--- src/rtl/msg_stream_sched.sv ---
// rtl/msg_stream_sched.sv - paced valid/ready streamer for four fixed ASCII messages
module msg_stream_sched #(
    parameter int HOLD_CYCLES = 4,
    parameter int GAP_CYCLES  = 8
) (
    input  logic       clk,
    input  logic       rst_n,
    input  logic [1:0] sel,
    input  logic       start,
    input  logic       repeat_en,
    input  logic       abort,
    input  logic       ready_in,
    output logic [7:0] char_out,
    output logic       valid_out,
    output logic       last_out,
    output logic [1:0] msg_id,
    output logic       busy,
    output logic       done
);

    // Counter only has to reach max(HOLD, GAP) - 1.
    localparam int CNT_MAX = (HOLD_CYCLES > GAP_CYCLES) ? HOLD_CYCLES : GAP_CYCLES;
    localparam int CW      = (CNT_MAX > 1) ? $clog2(CNT_MAX) : 1;
    localparam logic [CW-1:0] HOLD_LAST = CW'((HOLD_CYCLES > 0) ? HOLD_CYCLES - 1 : 0);
    localparam logic [CW-1:0] GAP_LAST  = CW'(GAP_CYCLES - 1);

    // Messages stored right-aligned, first character in the highest used byte.
    localparam logic [103:0] MSG0 = {32'd0, "Guatemala"};
    localparam logic [103:0] MSG1 = {48'd0, "Quetzal"};
    localparam logic [103:0] MSG2 = {56'd0, "Zacapa"};
    localparam logic [103:0] MSG3 = "Soy de Zacapa";

    typedef enum logic [1:0] {
        S_IDLE = 2'd0,
        S_SEND = 2'd1,
        S_HOLD = 2'd2,
        S_GAP  = 2'd3
    } state_t;

    state_t        state, state_nxt;
    logic [3:0]    idx, idx_nxt;
    logic [CW-1:0] cnt, cnt_nxt;
    logic [1:0]    msg_id_nxt;
    logic          done_nxt;

    logic [103:0]  rom_vec;
    logic [3:0]    last_idx;
    logic [3:0]    pos;
    logic [7:0]    cur_char;
    logic          is_last;

    // Message ROM lookup for the latched selection and current index.
    always_comb begin
        rom_vec  = MSG0;
        last_idx = 4'd8;
        case (msg_id)
            2'd0: begin rom_vec = MSG0; last_idx = 4'd8;  end
            2'd1: begin rom_vec = MSG1; last_idx = 4'd6;  end
            2'd2: begin rom_vec = MSG2; last_idx = 4'd5;  end
            2'd3: begin rom_vec = MSG3; last_idx = 4'd12; end
            default: begin rom_vec = MSG0; last_idx = 4'd8; end
        endcase
        pos      = last_idx - idx;
        cur_char = rom_vec[{pos, 3'b000} +: 8];
        is_last  = (idx == last_idx);
    end

    // State and datapath registers; reset clears everything without a clock.
    always_ff @(posedge clk or posedge rst_n) begin
        if (rst_n) begin
            state  <= S_IDLE;
            idx    <= 4'd0;
            cnt    <= '0;
            msg_id <= 2'd0;
            done   <= 1'b0;
        end else begin
            state  <= state_nxt;
            idx    <= idx_nxt;
            cnt    <= cnt_nxt;
            msg_id <= msg_id_nxt;
            done   <= done_nxt;
        end
    end

    // Next-state logic; abort outranks every other transition once busy.
    always_comb begin
        state_nxt  = state;
        idx_nxt    = idx;
        cnt_nxt    = cnt;
        msg_id_nxt = msg_id;
        done_nxt   = 1'b0;
        case (state)
            S_IDLE: begin
                if (start) begin
                    msg_id_nxt = sel;
                    idx_nxt    = 4'd0;
                    cnt_nxt    = '0;
                    state_nxt  = S_SEND;
                end
            end
            S_SEND: begin
                if (abort) begin
                    state_nxt = S_IDLE;
                    idx_nxt   = 4'd0;
                    cnt_nxt   = '0;
                end else if (ready_in) begin
                    cnt_nxt = '0;
                    if (is_last) begin
                        if (repeat_en) begin
                            state_nxt = S_GAP;
                        end else begin
                            state_nxt = S_IDLE;
                            idx_nxt   = 4'd0;
                            done_nxt  = 1'b1;
                        end
                    end else begin
                        idx_nxt = idx + 4'd1;
                        if (HOLD_CYCLES > 0) begin
                            state_nxt = S_HOLD;
                        end
                    end
                end
            end
            S_HOLD: begin
                if (abort) begin
                    state_nxt = S_IDLE;
                    idx_nxt   = 4'd0;
                    cnt_nxt   = '0;
                end else if (cnt == HOLD_LAST) begin
                    state_nxt = S_SEND;
                    cnt_nxt   = '0;
                end else begin
                    cnt_nxt = cnt + 1'b1;
                end
            end
            S_GAP: begin
                if (abort) begin
                    state_nxt = S_IDLE;
                    idx_nxt   = 4'd0;
                    cnt_nxt   = '0;
                end else if (cnt == GAP_LAST) begin
                    state_nxt  = S_SEND;
                    msg_id_nxt = sel;
                    idx_nxt    = 4'd0;
                    cnt_nxt    = '0;
                end else begin
                    cnt_nxt = cnt + 1'b1;
                end
            end
            default: begin
                state_nxt = S_IDLE;
                idx_nxt   = 4'd0;
                cnt_nxt   = '0;
            end
        endcase
    end

    // Character outputs are forced to zero whenever nothing is being offered.
    always_comb begin
        valid_out = (state == S_SEND);
        char_out  = (state == S_SEND) ? cur_char : 8'h00;
        last_out  = (state == S_SEND) && is_last;
        busy      = (state != S_IDLE);
    end

endmodule

--- config.mk ---
export PLATFORM = ihp-sg13g2
export DESIGN_NAME = msg_stream_sched
export DESIGN_NICKNAME = d
export VERILOG_FILES = /design/src/rtl/msg_stream_sched.sv
export SDC_FILE = /design/constraint.sdc
export NUM_CORES = 1
export LEC_CHECK = 0
export BUFFER_PORTS_ARGS = -buffer_cell sg13g2_buf_2
export CAP_MARGIN = 20
export CORE_AREA = 20 20 83 86
export DETAILED_ROUTE_END_ITERATION = 10
export DIE_AREA = 0 0 103 106
export PLACE_DENSITY = 0.89
export RECOVER_POWER = 25
export SETUP_SLACK_MARGIN = 0.5
export SYNTH_ARGS = -nofsm -noshare
export SYNTH_HDL_FRONTEND = slang
export SYNTH_SLANG_ARGS = --single-unit
--- constraint.sdc ---
create_clock -name clk -period 2.8 [get_ports clk]
set_input_delay 0.42 -clock clk [delete_from_list [all_inputs] [get_ports clk]]
set_output_delay 0.42 -clock clk [all_outputs]
set_load 0.05 [all_outputs]
* Yosys cells after proc, flatten, opt, wreduce, memory -nomap -nowiden
Cells that the tools add are included.
Cells by class: reductions and logical operators 9, eq/ne operators 17, shift operators 1, mux-type cells 39, add/subtract/negate cells 3
Operator list (count):
- 104-bit one-hot mux with 4 select lines | 1
- 104-bit by 8-bit variable part select with 8-bit output | 1
- 4-bit 2-to-1 mux | 8
- 4-bit one-hot mux with 4 select lines | 2
- 2-bit 2-to-1 mux | 12
- 3-bit 2-to-1 mux | 7
- 3-bit one-hot mux with 4 select lines | 1
- 3-bit != test (second input constant) | 3
- 2-bit == test (second input constant) | 4
- 8-bit 2-to-1 mux | 1
- 2-bit != test (second input constant) | 4
- 2-bit one-hot mux with 4 select lines | 1
- 4-bit AND reduction | 2
- 1-bit 2-to-1 mux | 5
- 5-bit AND reduction | 1
- 4-bit by 1-bit adder with 4-bit output (second input constant) | 1
- 2-bit by 1-bit == test with 1-bit output (second input constant) | 2
- 4-bit == test | 1
- 2-bit zero test | 2
- 4-bit != test (second input constant) | 1
- 2-bit one-hot mux with 2 select lines | 1
- 2-bit nonzero test | 2
- 4-bit subtractor | 1
- 3-bit by 1-bit adder with 3-bit output (second input constant) | 1
- other kinds (4) | 4
Word-level totals: logic and storage cells 74, flip-flop bits (word level) 12, input bits 8

* Logic depth before layout (Yosys ltp)
Gate-level depths: netlist of run 1.
depth in word-level cells 7, mapped depth 8

* Worst setup path after synthesis of run 1
Ideal clock, no wire load.
path kind flip-flop to output port, start reg msg_id[0], end out char_out[5], buffers on the path 2, data arrival time 1.545 ns, setup slack 0.835 ns, data required time 2.380 ns, cell stages (with the launch flop) 7, cell sequence dfrbpq_1 > buf_8 > buf_1 > xnor2_1 > a21oi_1 > a22oi_1 > nor4_1
On the way: longest elaborated chain between the ends 5
Ends and longest elaborated chain:
- start: declaration | RTL line 16 | output logic [1:0] msg_id,
- start signal: assignment | RTL line 80 | msg_id <= msg_id_nxt;
- 2-bit == test, or another cell as far along | RTL line 56 | case (msg_id)
- 4-bit one-hot mux with 4 select lines | RTL line 56
- 4-bit subtractor | RTL line 63 | pos = last_idx - idx;
- 104-bit by 8-bit variable part select with 8-bit output * | RTL line 64 | cur_char = rom_vec[{pos, 3'b000} +: 8];
- 8-bit 2-to-1 mux * | RTL line 161 | char_out = (state == S_SEND) ? cur_char : 8'h00;
- end: declaration | RTL line 13 | output logic [7:0] char_out,
Mark *: on every way between the ends. The rest lies on a longest branch, timed or not. The select of a mux whose other input is x is not followed.

* Worst setup path in the final report of run 1
start reg idx[2], end out last_out
On the way: longest elaborated chain between the ends 2
Ends and longest elaborated chain:
- start: declaration | RTL line 41 | logic [3:0] idx, idx_nxt;
- start signal: assignment | RTL line 78 | idx <= idx_nxt;
- 4-bit == test | RTL line 65 | is_last = (idx == last_idx);
- 1-bit logical AND | RTL line 162 | last_out = (state == S_SEND) && is_last;
- end: declaration | RTL line 15 | output logic last_out,
Every way passes these cells.

==> results.json, run 1 <==
{
  "outcome": "completed",
  "io_pins": 22,
  "skew_ps": 12.1,
  "synth_ff_type": "dfrbpq_1",
  "relSlewSlack_pct": 82.2,
  "grt_max_degree": 9,
  "ff_latch_area_um2": 588,
  "setup_tns_ps": 0,
  "finalSetupViolCount": 0,
  "wire_per_inst_um": 23.5,
  "clkSinkCount": 12,
  "grt_overflow_total": 0,
  "crit_fanout": 7,
  "clock.fmax_mhz": 490,
  "synth_seq_area_share_pct": 26.1,
  "yosysMostFrequentCell": "o21ai_1",
  "wl_um": 4990,
  "cts_setup_buffers": 0,
  "syn_area_um2": 2250,
  "portBuffers": 20,
  "hp-class": "flip-flop to flip-flop",
  "drt_iter0_markers": 130,
  "cts_root_buf": "buf_2",
  "grt_pass1_wl_um": 8240,
  "worstRegToRegCells": 8,
  "die_y_um": 106,
  "vdd_drop_max_mv": 2.28,
  "drv_fanout": 0,
  "fin_util_pct": 63.7,
  "place_hpwl_um": 4010,
  "cts_made_buffers": 3,
  "critPathArrivalTime_ps": 1620,
  "die-area_um2": 10900,
  "ant_nets": 0,
  "synth_seq_cells": 12,
  "required_ps": 2380,
  "multi_input_area_um2": 1390,
  "avgSynthCellArea_um2": 12.1,
  "clk_path_buf_depth": 2,
  "cts_tree": "built",
  "ctsResizeCount": 0,
  "ys_types": 31,
  "fin_crit_ps": 2040,
  "holdPathStages": 2,
  "period_share_pct": 72.9,
  "synth_commonest_cells": "o21ai_1, nor2_1, a21oi_1",
  "finalHoldViolCount": 0,
  "htree_levels": 1,
  "hold_buffers": 0,
  "final_layout_size_suffix_gt1_share_pct": 13.2,
  "maxCapViolations": 0,
  "tap_cells": 0,
  "coreArea_um2": 3770,
  "yosys.area.top_type": "dfrbpq_1",
  "drtPass1Iterations": 4,
  "fin_ws_ps": 759,
  "vias": 1444,
  "criticalPathCategory": "flip-flop to output port",
  "power_leakage_nw": 95.1,
  "crit_path_start_kind": "flip-flop",
  "insertion_delay_ps": 180,
  "syn_nets": 194,
  "initial_utilization_pct": 59.7,
  "worstMarginPinSlew_ps": 446,
  "gp_congestion": 0.510,
  "grt_antenna_before_repair": 0,
  "drcViolationCount": 0,
  "yosys.area.top_type_share_pct": 26.1,
  "synth_warnings": 1,
  "rows": 16,
  "routed_via_density": 6.81,
  "clk_pin_slew_worst_paths_ps": 80,
  "n_antenna_cell": 0,
  "slew_viol_final": 0,
  "r2r_slack_ps": 1130,
  "fin_nets": 222,
  "grt_use_total_pct": 6.64,
  "dieWidth_um": 103,
  "place_ws_ps": 1000,
  "synth_cells": 186,
  "power.density_nw_per_um2": 400,
  "rsz0062_at_grt": "no",
  "grt_pass1_vias": 1412,
  "syn2layout_area_growth_pct": 6.76,
  "endpoint_kind": "output port",
  "synth_area_leaders": "dfrbpq_1, o21ai_1, a21oi_1",
  "fill_cells": 208
}
layout make-up:
| class | count | area share (%) |
|---|---|---|
| timing repair buffer | 39 | 13.3 |
| multi-input combinational | 143 | 57.6 |
| inverter | 14 | 3.24 |
| tie | 1 | 0.302 |
| sequential | 12 | 24.4 |
| clock buffer | 3 | 1.13 |
sequential cells by signal, summed over array words and instances, names as in the netlist:
signal / flops
idx: 4
state: 2
cnt: 3
done: 1
msg_id: 2
layout by cell type (no fill, tap or decap), types with 2 or more instances in the layout:
| cell | instances |
|---|---|
| nor4_1 | 4 |
| inv_1 | 13 |
| nand4_1 | 4 |
| nor2b_1 | 5 |
| a21oi_1 | 17 |
| a21o_1 | 3 |
| xor2_1 | 3 |
| mux2_1 | 4 |
| and2_1 | 3 |
| a22oi_1 | 5 |
| a221oi_1 | 5 |
| buf_2 | 23 |
| nor3_1 | 12 |
| buf_1 | 19 |
| o21ai_1 | 22 |
| nand2_1 | 16 |
| nand2b_1 | 6 |
| or2_1 | 2 |
| nand3_1 | 8 |
| nor2_1 | 18 |
| dfrbpq_1 | 12 |
cell families after synthesis:
group	after synthesis	synth area share, %
flops	12	26.1
simple gates	83	32.7
buf+inv	30	12.1
mux	4	3.22
compound gates	52	23.0
xor+xnor	4	2.58
other cells	1	0.322
worst paths after layout:
path                            startpoint       end
worst max-delay path                idx[2]  last_out
worst min-delay path                cnt[2]    cnt[2]
worst max register to register      idx[2]    idx[1]
worst min register to register      cnt[2]    cnt[2]
max in group asynchronous            rst_n    cnt[0]
min in group asynchronous            rst_n    idx[3]
report_power, final:
part	switching [mW]	internal, mW
Combinational	0.395	0.193
Clock	0.0353	0.0215
Sequential	0.0344	0.283
metal layers:
layer	vias up	global-route usage [%]	wire [um]
Metal5	-	0	0
Metal4	0	0.414	433
Metal3	88	10.0	2170
Metal2	651	17.2	2390
Metal1	705	-	-
critical path, stage by stage, from the launching register on:
cell and delay (ps):
dfrbpq_1 220, buf_1 120, buf_1 120, buf_1 150, nand2_2 90, nor2_1 70, a221oi_1 400, nor2_1 110
buf_2 160
metrics by stage:
step | cell area, um^2 | hold slack (ps) | cells | power, mW
2_1_floorplan | 2250 | 294 | 186 | 0.797
3_3_place_gp | 2380 | 311 | 209 | 0.888
3_5_place_dp | 2380 | 316 | 209 | 0.908
4_1_cts | 2410 | 335 | 212 | 0.963
5_1_grt | 2410 | 356 | 212 | 1.03
6_report | 2410 | 329 | 212 | 0.963
Note: power is estimated with default switching activity, not from simulation.
==> run 2: changes to the inputs <==
--- a/config.mk
+++ b/config.mk
@@ -7,9 +7,9 @@
 export LEC_CHECK = 0
 export BUFFER_PORTS_ARGS = -buffer_cell sg13g2_buf_2
 export CAP_MARGIN = 20
-export CORE_AREA = 20 20 83 86
+export CORE_MARGIN = 20
+export CORE_UTILIZATION = 58
 export DETAILED_ROUTE_END_ITERATION = 10
-export DIE_AREA = 0 0 103 106
 export PLACE_DENSITY = 0.89
 export RECOVER_POWER = 25
 export SETUP_SLACK_MARGIN = 0.5
==> constraint.sdc (replaced) <==
create_clock -name clk -period 2.03 [get_ports clk]
set_input_delay 0.3045 -clock clk [delete_from_list [all_inputs] [get_ports clk]]
set_output_delay 0.3045 -clock clk [all_outputs]
set_load 0.05 [all_outputs]
==> run 2 against run 1 <==
Against the previous run:
- die area shrank 4.1%
- first-iteration DRC count grew 69%
- sequential cell count is the same
- total power grew 63%
- via count grew 21%
- final cell count grew 9.9%
- sequential power grew 41%
- clock skew shrank 1.9 ps
- largest power group unchanged
==> results.json, run 2 (synthesis results as in run 1) <==
{
  "grt_pass1_wl_um": 8450,
  "drtPass1Iterations": 5,
  "dieWidth_um": 102,
  "worstMarginPinSlew_ps": 279,
  "maxCapViolations": 0,
  "top_regs": "idx x4, cnt x3",
  "power.density_nw_per_um2": 553,
  "htree_levels": 1,
  "outcome": "completed",
  "grt_use_total_pct": 7.00,
  "holdPathStages": 2,
  "gp_congestion": 0.489,
  "required_ps": 1730,
  "routed_via_density": 7.49,
  "slew_viol_final": 0,
  "layout.cells.non_filler": 233,
  "die-area_um2": 10500,
  "cts_made_buffers": 3,
  "clock.fmax_mhz": 658,
  "fin_crit_ps": 1520,
  "grt_antenna_before_repair": 0,
  "largest_register": "idx",
  "finalSetupViolCount": 0,
  "initial_utilization_pct": 64.2,
  "grt_pass1_vias": 1415,
  "clk_pin_slew_worst_paths_ps": 70,
  "fin_util_pct": 81.0,
  "critPathArrivalTime_ps": 1220,
  "setup_tns_ps": 0,
  "min_from": "sel[1]",
  "crit_path_start_kind": "flip-flop",
  "cpMostUsedCell": "buf_4",
  "fin_ws_ps": 509,
  "tap_cells": 0,
  "cp.buffers_inverters": 3,
  "place_hpwl_um": 4120,
  "skew_ps": 10.2,
  "wl_um": 6730,
  "portBuffers": 20,
  "io_pins": 22,
  "cpMaxStageDelayCell": "dfrbpq_2",
  "fin_nets": 242,
  "ant_nets": 0,
  "critPathMaxStageDelay_ps": 240,
  "r2r_slack_ps": 580,
  "criticalPathCategory": "flip-flop to output port",
  "cts_root_buf": "buf_2",
  "finalHoldViolCount": 0,
  "n_antenna_cell": 0,
  "drt_iter0_markers": 220,
  "vias": 1746,
  "fill_cells": 127,
  "hold_buffers": 0,
  "die_y_um": 102,
  "drv_fanout": 0,
  "rows": 15,
  "reg2reg_from": "idx[2]",
  "cts_tree": "built",
  "place_ws_ps": 498,
  "grt_overflow_total": 0,
  "grt_max_degree": 9,
  "syn2layout_area_growth_pct": 26.2,
  "largest_reg_flops": 4,
  "hp-class": "input pin to flip-flop",
  "coreArea_um2": 3510,
  "clk_path_buf_depth": 2,
  "dp.cells": 209,
  "cp_top_family": "buffers and inverters",
  "worstRegToRegCells": 8,
  "crit_fanout": 7,
  "drcViolationCount": 0,
  "final_cell_mix": "buf_2, buf_1, o21ai_1",
  "timing.rr.end": "idx[2]",
  "wire_per_inst_um": 28.9,
  "endpoint_kind": "output port",
  "path_cells": "buf_4 > buf_4 > nand2_2 > o21ai_1 > nand2b_1 > a22oi_1 > nor4_2 > buf_8",
  "power_leakage_nw": 67.7,
  "final_layout_size_suffix_gt1_share_pct": 27.5,
  "insertion_delay_ps": 180,
  "relSlewSlack_pct": 88.9,
  "rsz0062_at_grt": "yes",
  "vdd_drop_max_mv": 3.85,
  "period_share_pct": 74.9,
  "hold_end": "msg_id[1]",
  "clkSinkCount": 12
}
## run 2: changes by cell type in the layout (fill, tap and decap cells not counted), sizes merged
cell	change
buf	+21
## run 2: cell type report
cell class                      instances  area, um^2  share of cell area [%]
Sequential cell                        12         601                    21.1
Inverter                               14        81.6                    2.87
Tie cell                                1        7.26                   0.255
Timing Repair Buffer                   59         673                    23.7
Clock buffer                            4        34.5                    1.21
Multi-Input combinational cell        143        1450                    50.9
## run 2: metal layers
metal   GRT usage, %  vias up  part of all wire (%)  routed length [um]
Metal3          9.82      176                    37                2500
Metal4         0.276        7                    13                 908
Metal1             -      750                     -                   -
Metal5             0        -                  0.46                  31
Metal2          19.2      813                    49                3290
## run 2: worst max path at each step
stage	start	endpoint	slack, ps	cells past startpoint
3_3_place_gp	idx[2]	char_out[5]	550	8
4_1_cts	idx[3]	char_out[4]	480	8
3_5_place_dp	idx[2]	char_out[4]	500	8
5_1_grt	idx[0]	char_out[5]	450	7
2_1_floorplan	idx[2]	char_out[2]	520	7
6_report	idx[0]	char_out[5]	510	8
## run 2: metrics by stage
stage / instance area (um^2) / power (mW) / hold WS, ps
floorplan: 2300 / 1.12 / 294
global placement: 2410 / 1.24 / 310
detailed placement: 2410 / 1.28 / 340
CTS: 2560 / 1.41 / 291
global route: 2840 / 1.63 / 314
finish: 2840 / 1.57 / 320
## run 2: power by group
group | total, mW | internal (mW) | switching [mW]
sequential | 0.446 | 0.397 | 0.0491
clock | 0.0877 | 0.0352 | 0.0525
combinational | 1.04 | 0.390 | 0.647
total | 1.57 | 0.823 | 0.749
## run 2: timing repair
item,in CTS,in global routing
pin swaps,2,8
resized for setup,28,28
setup buffers,3,17
endpoints found under the setup margin,8,7
cloned,0,0
==> run 3: changes to the inputs <==
--- a/config.mk
+++ b/config.mk
@@ -5,12 +5,13 @@
 export SDC_FILE = /design/constraint.sdc
 export NUM_CORES = 1
 export LEC_CHECK = 0
+export ABC_AREA = 1
 export BUFFER_PORTS_ARGS = -buffer_cell sg13g2_buf_2
 export CAP_MARGIN = 20
-export CORE_MARGIN = 20
-export CORE_UTILIZATION = 58
+export CORE_AREA = 20 20 83 86
 export DETAILED_ROUTE_END_ITERATION = 10
-export PLACE_DENSITY = 0.89
+export DIE_AREA = 0 0 103 106
+export PLACE_DENSITY = 0.85
 export RECOVER_POWER = 25
 export SETUP_SLACK_MARGIN = 0.5
 export SYNTH_ARGS = -nofsm -noshare
==> constraint.sdc (replaced) <==
create_clock -name clk -period 1.4 [get_ports clk]
set_input_delay 0.21 -clock clk [delete_from_list [all_inputs] [get_ports clk]]
set_output_delay 0.21 -clock clk [all_outputs]
set_load 0.05 [all_outputs]
==> run 3 against run 2 <==
Against the previous run:
- the flow now finishes with violations (setup timing)
- routed wire length shrank 9.2%
- area after synthesis shrank 6.3%
- sequential power is 54% higher
- critical endpoint is now char_out[0]
- clock-buffer cell count did not move
==> results.json, run 3 <==
{
  "rsz0062_at_grt": "yes",
  "power_frac_seq_pct": 19.1,
  "synth_commonest_cells": "nand2_1, nor2_1, inv_1",
  "design_area_um2": 3190,
  "skew_ps": 12.7,
  "period_share_pct": 123,
  "violations": "setup timing",
  "clk_pin_slew_worst_paths_ps": 80,
  "clock.fmax_mhz": 579,
  "finalHoldViolCount": 0,
  "hold_end": "done",
  "tap_cells": 0,
  "yosysMostFrequentCell": "nand2_1",
  "finalSetupViolCount": 14,
  "insertion_delay_ps": 180,
  "clkSinkCount": 12,
  "grt_max_degree": 9,
  "maxCapViolations": 0,
  "vias": 1705,
  "synth_warnings": 1,
  "avgSynthCellArea_um2": 10.7,
  "vdd_drop_max_mv": 18.8,
  "route.metal4.wl_um": 623,
  "endpoint_kind": "output port",
  "synth_cells": 198,
  "cts_tree": "built",
  "r2r_slack_ps": -140,
  "htree_levels": 1,
  "portBuffers": 20,
  "yosys.area.top_type": "dfrbpq_1",
  "cp_top_family": "simple AND/OR/NAND/NOR gates",
  "wl_metal2_um": 3280,
  "p_int_mw": 1.78,
  "wl_um": 6110,
  "drcViolationCount": 0,
  "grt_use_total_pct": 6.54,
  "largest_register": "idx",
  "synth_ff_type": "dfrbpq_1",
  "power.density_nw_per_um2": 1130,
  "crit_fanout": 6,
  "critPathMaxStageDelay_ps": 240,
  "rows": 16,
  "path_cells": "nor2_2 > xnor2_1 > buf_1 > inv_2 > nand2_2 > nand2_2 > nor2_2 > nand2_1 > nand2_1 > nor2_1 > nor2_2 > buf_8",
  "clkPwrFrac_pct": 3.4,
  "required_ps": 1190,
  "io_pins": 22,
  "holdPathStages": 3,
  "outcome": "finished, violations left",
  "min_from": "ready_in",
  "relSlewSlack_pct": 90.5,
  "switching_share_pct": 50.5,
  "grt_pass1_wl_um": 8180,
  "synth_area_leaders": "dfrbpq_1, nand2_1, nor2_1",
  "wire_per_inst_um": 21.3,
  "grt_pass1_vias": 1454,
  "route.metal3.wl_um": 2210,
  "syn2layout_area_growth_pct": 50.9,
  "drtPass1Iterations": 4,
  "synth_seq_area_share_pct": 27.8,
  "postPlaceCellArea_um2": 2660,
  "grt_overflow_total": 0,
  "ant_nets": 0,
  "syn_area_um2": 2110,
  "p_comb_share_pct": 77.5,
  "criticalPathCategory": "flip-flop to output port",
  "yosys.area.top_type_share_pct": 27.8,
  "dieWidth_um": 103,
  "fin_nets": 296,
  "n_antenna_cell": 0,
  "initial_utilization_pct": 56.0,
  "die_y_um": 106,
  "hp-class": "input pin to flip-flop",
  "slew_viol_final": 0,
  "cts_root_buf": "buf_2",
  "place_hpwl_um": 3900,
  "hold_buffers": 0,
  "coreArea_um2": 3770,
  "cpMostUsedCell": "nor2_2",
  "worstMarginPinSlew_ps": 239,
  "crit_path_start_kind": "flip-flop",
  "cts_made_buffers": 3,
  "total_switching_power_mw": 1.82,
  "gp_congestion": 0.496,
  "reg2reg_from": "msg_id[1]",
  "power_leakage_nw": 68.1,
  "final_layout_size_suffix_gt1_share_pct": 33.1,
  "cpMaxStageDelayCell": "dfrbpq_2",
  "critPathArrivalTime_ps": 1520,
  "clk_path_buf_depth": 2,
  "final_cell_mix": "buf_1, nand2_1, buf_2",
  "worstRegToRegCells": 13,
  "fin_crit_ps": 1730,
  "ys_types": 23,
  "mostFrequentLayoutCell": "buf_1",
  "p_total_mw": 3.61,
  "top_regs": "idx x4, cnt x3",
  "syn_nets": 206,
  "fin_util_pct": 84.4,
  "drv_fanout": 0,
  "synth_seq_cells": 12,
  "grt_antenna_before_repair": 0,
  "cp.buffers_inverters": 3,
  "timing.rr.end": "state[0]",
  "routed_via_density": 5.94,
  "drt_iter0_markers": 190,
  "fin_ws_ps": -327,
  "die-area_um2": 10900,
  "largest_reg_flops": 4
}
[run 3: changes by cell type after synthesis, moves of 7 or more]
cell     before  now
nor3_1       12    4
inv_1        13   26
nand3_1       8   19
nand2_1      16   44
nor2_1       18   27
buf_1        12    1
o21ai_1      22   15
[run 3: stage by stage]
stage          cells  TNS [ps]  worst slack [ps]  hold WS [ps]
3_3_place_gp     263      -459             -91.1           298
3_5_place_dp     263      -598              -107           295
4_1_cts          272     -1520              -233           202
5_1_grt          287     -3920              -439           230
2_1_floorplan    198      -390             -84.4           278
6_report         287     -2390              -327           226
[run 3: worst max-delay path by stage]
stage | from | endpoint | slack (ps) | cells past startpoint
final | msg_id[1] | char_out[0] | -330 | 12
after global routing | idx[0] | char_out[0] | -440 | 14
after CTS | msg_id[1] | char_out[4] | -230 | 9
after detailed placement | msg_id[1] | char_out[1] | -110 | 12
after global placement | msg_id[1] | char_out[4] | -90 | 9
after floorplan | msg_id[1] | char_out[1] | -80 | 11
[run 3: layout make-up]
type | instances | area (um^2)
multi-input combinational | 154 | 1500
fill | 131 | 588
timing repair buffer | 87 | 867
tie | 1 | 7.26
inverter | 29 | 185
sequential | 12 | 595
clock buffer | 4 | 34.5
[run 3: kinds of logic after synthesis]
group,count (synthesis),synth area share [%]
simple gates,112,42.9
buf+inv,31,9.54
flops,12,27.8
other cells,1,0.344
xor+xnor,4,2.75
compound gates,38,16.7
[run 3: worst reg2reg max path: stages (launching register included)]
cell and delay, ps:
dfrbpq_2 240, nor2_2 100, xnor2_1 150, buf_1 130, inv_2 50, buf_1 70
buf_1 70, nor3_2 110, buf_1 110, nand3_1 90, buf_1 90, nand3_1 40
nand2_1 80, o21ai_1 70
[run 3: per-layer routing]
| metal | vias up | global-route usage [%] | share of wire, % |
|---|---|---|---|
| Metal5 | - | 0 | 0 |
| Metal4 | 0 | 0.184 | 10 |
| Metal3 | 115 | 9.08 | 36 |
| Metal2 | 773 | 18.3 | 54 |
| Metal1 | 817 | - | - |
[run 3: what timing repair did]
item | CTS | global route
setup buffers | 5 | 15
hold endpoints to repair | 0 | 0
pin swaps | 10 | 14
endpoints found under the setup margin | 19 | 23
gates resized for setup | 35 | 34
[run 3: power groups by stage]
stage               clock, mW  sequential, mW  combinational [mW]
floorplan                   0           0.707                1.41
global placement            0           0.674                2.06
detailed placement          0           0.678                2.09
CTS                     0.123           0.669                2.38
global route            0.136           0.697                3.01
finish                  0.124           0.689                2.79
